`config.mk`:
```
export PLATFORM = asap7
export DESIGN_NAME = rsa_modexp
export DESIGN_NICKNAME = d
export VERILOG_FILES = /design/src/rtl/rsa_modexp.sv
export SDC_FILE = /design/constraint.sdc
export NUM_CORES = 2
export LEC_CHECK = 0
export BUFFER_PORTS_ARGS = -buffer_cell BUFx2_ASAP7_75t_R
export CAP_MARGIN = 20
export CELL_PAD_IN_SITES_DETAIL_PLACEMENT = 1
export CELL_PAD_IN_SITES_GLOBAL_PLACEMENT = 1
export CORE_MARGIN = 1
export CORE_UTILIZATION = 46
export CORNER = WC
export CTS_CLUSTER_SIZE = 30
export DETAILED_ROUTE_END_ITERATION = 12
export GPL_TIMING_DRIVEN = 0
export HOLD_SLACK_MARGIN = 15.0
export PLACE_DENSITY_LB_ADDON = 0.1
export SLEW_MARGIN = 20
export SYNTH_ARGS = -nofsm -noshare
export SYNTH_HDL_FRONTEND = slang
export SYNTH_SLANG_ARGS = --single-unit
```
`constraint.sdc`:
```
# times in ps, capacitances in fF
create_clock -name clk -period 2070 [get_ports clk]
set_clock_uncertainty 10 [all_clocks]
set_input_delay 207 -clock clk [delete_from_list [all_inputs] [get_ports clk]]
set_output_delay 207 -clock clk [all_outputs]
set_load 2 [all_outputs]
```
`src/rtl/rsa_modexp.sv`:
```
// ============================================================================
// Module   : rsa_modexp
// Brief    : Constant-time modular exponentiation result = msg^exp mod n.
//            Uses LSB-first square-and-multiply with bit-serial MSB-first
//            modular products. Optional macro: RSA_MODEXP_EARLY_EXIT_EN.
// Revision : 1.0  initial release
// ============================================================================
`default_nettype none

module rsa_modexp #(
  parameter int WIDTH = 64
) (
  input  logic             clk,
  input  logic             reset,
  input  logic             start,
  input  logic [WIDTH-1:0] msg,
  input  logic [WIDTH-1:0] exp,
  input  logic [WIDTH-1:0] n,
  output logic             busy,
  output logic             done,
  output logic             err,
  output logic [WIDTH-1:0] result
);

  localparam int IW = $clog2(WIDTH + 1);
  localparam logic [IW-1:0] c_last = IW'(WIDTH - 1);

  typedef enum logic [2:0] {
    S_IDLE  = 3'd0,
    S_CHECK = 3'd1,
    S_MUL   = 3'd2,
    S_SQR   = 3'd3,
    S_DONE  = 3'd4
  } state_t;

  state_t           r_state;
  logic [WIDTH-1:0] r_base;
  logic [WIDTH-1:0] r_acc;
  logic [WIDTH-1:0] r_exp;
  logic [WIDTH-1:0] r_n;
  logic [WIDTH-1:0] r_prod;
  logic [WIDTH-1:0] r_mplier;
  logic [IW-1:0]    r_bit;
  logic [IW-1:0]    r_idx;

  logic [WIDTH:0]   w_dbl;
  logic [WIDTH:0]   w_dbl_red;
  logic [WIDTH:0]   w_sum;
  logic [WIDTH:0]   w_sum_red;
  logic [WIDTH:0]   w_n_ext;
  logic [WIDTH-1:0] w_step;
  logic             w_finish;
  logic             w_unused_ok;

  // One product step: R = 2R mod n, then R = R + base mod n when the
  // multiplier bit is set. Everything is WIDTH+1 bits so carries survive.
  always_comb begin
    w_n_ext   = {1'b0, r_n};
    w_dbl     = {r_prod, 1'b0};
    w_dbl_red = (w_dbl >= w_n_ext) ? (w_dbl - w_n_ext) : w_dbl;
    w_sum     = w_dbl_red + {1'b0, r_base};
    w_sum_red = (w_sum >= w_n_ext) ? (w_sum - w_n_ext) : w_sum;
    w_step    = r_mplier[WIDTH-1] ? w_sum_red[WIDTH-1:0] : w_dbl_red[WIDTH-1:0];
  end

  // Reduced values are always below n, so their top bit is structurally zero.
  assign w_unused_ok = &{1'b0, w_sum_red[WIDTH]};

`ifdef RSA_MODEXP_EARLY_EXIT_EN
  assign w_finish = (r_idx == c_last) || (r_exp[WIDTH-1:1] == '0);
`else
  assign w_finish = (r_idx == c_last);
`endif

  always_ff @(posedge clk or negedge reset) begin
    if (!reset) begin
      r_state  <= S_IDLE;
      r_base   <= '0;
      r_acc    <= '0;
      r_exp    <= '0;
      r_n      <= '0;
      r_prod   <= '0;
      r_mplier <= '0;
      r_bit    <= '0;
      r_idx    <= '0;
      busy     <= 1'b0;
      done     <= 1'b0;
      err      <= 1'b0;
      result   <= '0;
    end else begin
      done <= 1'b0;
      case (r_state)
        S_IDLE: begin
          if (start) begin
            r_base  <= msg;
            r_exp   <= exp;
            r_n     <= n;
            err     <= 1'b0;
            busy    <= 1'b1;
            r_state <= S_CHECK;
          end
        end

        S_CHECK: begin
          if ((r_n == '0) || (r_base >= r_n)) begin
            err     <= 1'b1;
            r_acc   <= '0;
            r_state <= S_DONE;
          end else begin
            r_acc    <= (r_n == WIDTH'(1)) ? '0 : WIDTH'(1);
            r_mplier <= (r_n == WIDTH'(1)) ? '0 : WIDTH'(1);
            r_prod   <= '0;
            r_bit    <= '0;
            r_idx    <= '0;
            r_state  <= S_MUL;
          end
        end

        // acc * base is always computed; the commit is gated by the exp bit
        S_MUL: begin
          r_prod   <= w_step;
          r_mplier <= {r_mplier[WIDTH-2:0], 1'b0};
          r_bit    <= r_bit + IW'(1);
          if (r_bit == c_last) begin
            if (r_exp[0]) begin
              r_acc <= w_step;
            end
            r_prod   <= '0;
            r_mplier <= r_base;
            r_bit    <= '0;
            r_state  <= S_SQR;
          end
        end

        S_SQR: begin
          r_prod   <= w_step;
          r_mplier <= {r_mplier[WIDTH-2:0], 1'b0};
          r_bit    <= r_bit + IW'(1);
          if (r_bit == c_last) begin
            r_base   <= w_step;
            r_exp    <= {1'b0, r_exp[WIDTH-1:1]};
            r_idx    <= r_idx + IW'(1);
            r_prod   <= '0;
            r_mplier <= r_acc;
            r_bit    <= '0;
            r_state  <= w_finish ? S_DONE : S_MUL;
          end
        end

        S_DONE: begin
          done    <= 1'b1;
          result  <= r_acc;
          busy    <= 1'b0;
          r_state <= S_IDLE;
        end

        default: begin
          busy    <= 1'b0;
          r_state <= S_IDLE;
        end
      endcase
    end
  end

endmodule

`default_nettype wire
```
==> flow_summary.json <==
{
  "status": "finished, final reports clean",
  "drc": 0,
  "n_antenna_cell": 0,
  "drt_pass1_iterations": 5,
  "clk_pin_slew_ps": 24,
  "critPathCaptureType": "register",
  "rows": 141,
  "min_path_type": "in -> async",
  "drive_gt1_share_pct": 43.3,
  "r2r_start": "r_n[7]",
  "synthCells": 5188,
  "worst_slack_ps": 24.1,
  "fmax_ghz": 0.489,
  "dieArea_sq_um": 1620,
  "cts_buffers": 34,
  "r2r-end": "r_base[37]",
  "grt-ovfl-total": 0,
  "postRouteAntennaNets": 0,
  "yosysWarningCount": 1,
  "max_stage_delay_ps": 151,
  "synth_seq_cells": 468,
  "cts_tree": "done",
  "clock_latency_ps": 154,
  "slew_headroom_pct": 35.3,
  "cap_violations": 0,
  "startpoint_type": "register",
  "dieWidth_um": 40.3,
  "routed_wl_um": 26700,
  "via_per_inst": 9.41,
  "finalCriticalPeriod_ps": 2046,
  "timing.reg2reg.setup_slack_ps": 24,
  "pre_cts_ws_ps": -526,
  "path_class": "reg -> reg",
  "clk_path_buf_depth": 3,
  "async_flop_share_pct": 100,
  "die_y_um": 40.3,
  "cts-root-buf": "BUFx8",
  "required_ps": 2165,
  "synth_area_leaders": "DFFASRHQNx1, XNOR2x2, AND2x2",
  "ys_types": 51,
  "cts.sinks": 468,
  "grt_usage_pct": 19.0,
  "stdcell_count": 6362,
  "period_share_pct": 98.8,
  "rr_worst_depth": 34,
  "design_area_sq_um": 746,
  "synth_area_sq_um": 674,
  "start_util_pct": 46.3,
  "fillerInstances": 10234,
  "setup_viol": 0,
  "vias": 59835,
  "worst_pin_slew_ps": 207,
  "regArea_sq_um": 177,
  "arrival_ps": 2141,
  "syn_area_per_cell_sq_um": 0.130,
  "hold_buffers": 0,
  "synth_flop_cell": "DFFASRHQNx1",
  "nNetsFinal": 6183,
  "grt_pass1_wl_um": 35900,
  "hpwlAfterDp_um": 21500,
  "boundaryPins": 262,
  "multi_input_area_sq_um": 453,
  "critPathMaxFanout": 10,
  "drt-wirelength-per-cell_um": 4.19,
  "grt_max_degree": 57,
  "h-tree-depth": 2,
  "area_growth_syn_to_layout_pct": 10.7,
  "drt_iter0_drc": 1449,
  "design.core.area_sq_um": 1460,
  "drv_slew": 0,
  "synth.top_cell.area_share_pct": 26.3,
  "grt_pass1_vias": 50720,
  "yosys.area.top_type": "DFFASRHQNx1",
  "place_inst": 6281,
  "hold_viol_final": 0,
  "io_buffers": 260,
  "synth_seq_area_share_pct": 26.3,
  "slowest_stage": "DFFASRHQNx1",
  "place_congestion": 0.710,
  "dpl_cell_area_sq_um": 728
}
[worst max-delay path: cells and delay by family, from the launching register on]
| family | cells | cell delay, ps |
|---|---|---|
| AO/OA/AOI/OAI | 12 | 647 |
| flip-flops | 1 | 151 |
| buffers and inverters | 6 | 257 |
| AND/OR/NAND/NOR | 12 | 648 |
| XOR/XNOR | 4 | 247 |
[logic make-up (layout without fill, tap and decap cells)]
logic type                 count (synthesis)  after routing  synth area share, %
AOI/OAI and AO/OA                       1855           1855                 32.8
xor gates and xnor gates                 414            414                 9.93
adders and majority gates                157            157                 3.10
buffers and inverters                    731           1085                 6.61
DFF                                      468            468                 26.3
other                                      1            468              0.00649
and+or+nand+nor                         1562           1562                 21.3
[synth_stat cells (all sizes together), types with 35 or more instances]
library cell  instances
OA22                132
XNOR2               346
AO211                35
OR2                  92
OA211               211
AOI21               188
OAI22                57
NOR2                122
OR4                  45
AND3                200
BUF                 385
AND4                 98
AND2                436
OAI21               169
AO21                412
AO32                 85
AO221                63
INV                 346
MAJ                 153
NAND2               408
XOR2                 68
OA21                338
OR3                  78
AO22                 44
DFFASRHQN           468
[layout by cell type, fill, tap and decap left out, types with 57 or more instances in the layout]
master and count:
OAI22x1 57, OA21x2 338, OA22x2 132, XNOR2x2 309, TIEHIx1 468, NOR2x1 122, AO21x1 405, INVx1 333
OR3x1 78, NAND2x1 405, AND2x2 432, BUFx2 625, AND3x1 199, XOR2x2 68, AOI21x1 188, MAJx2 153
DFFASRHQNx1 468, OR2x2 92, AND4x1 95, AO221x1 60, OA211x2 211, OAI21x1 169, AO32x1 85
[cell type report]
class / instances / share of cell area [%]
well taps: 353 / 1.38
clock inverters: 20 / 0.469
plain buffers: 379 / 4.01
inverters: 346 / 2.05
repair buffers: 299 / 3.37
tie cells: 468 / 2.74
clock buffers: 41 / 1.52
multi-input cells: 3988 / 60.7
flip-flops and latches: 468 / 23.8
[stage by stage]
step | hold slack [ps] | TNS, ps | util, %
after detailed placement | 71.2 | -87498 | 50.0
final | 51.9 | 0 | 51.3
after floorplan | 68.1 | 0 | -
after global placement | 70.1 | -88404 | 49.7
after CTS | 49.0 | 0 | 51.2
after global routing | 47.1 | -12.2 | 51.3
[registers in the layout (all words and copies together), names as in the netlist, 3 cells and up]
signal / flops
r_acc: 64
r_base: 64
r_bit: 7
r_exp: 64
r_idx: 7
r_mplier: 64
r_n: 64
r_prod: 64
r_state: 3
result: 64
[per-layer routing]
| layer | global-route usage [%] | up-vias | routed length [um] |
|---|---|---|---|
| M7 | 0 | - | 0 |
| M6 | 0 | 0 | 31 |
| M5 | 3.85 | 42 | 876 |
| M4 | 9.62 | 610 | 4550 |
| M3 | 36.8 | 5239 | 12200 |
| M2 | 43.4 | 34370 | 9070 |
| M1 | - | 19574 | - |
[repair_timing]
action	4_1_cts	5_1_grt
setup endpoints to repair	192	123
setup buffers	18	8
resized for setup	45	12
gates cloned	0	0
pin swaps	17	13
[worst max-delay path by stage]
stage | from | to | slack (ps) | cells after the start
after global routing | r_n[0] | r_base[37] | -6 | 40
after CTS | r_prod[0] | r_base[37] | 2 | 42
after global placement | r_n[55] | r_prod[56] | -531 | 36
after detailed placement | r_n[55] | r_base[14] | -526 | 38
after floorplan | r_prod[0] | r_base[48] | 52 | 40
final | r_n[7] | r_base[37] | 24 | 34
Power is not shown: default switching activity piles up to over one toggle a cycle in this logic, so the estimate is an artifact.
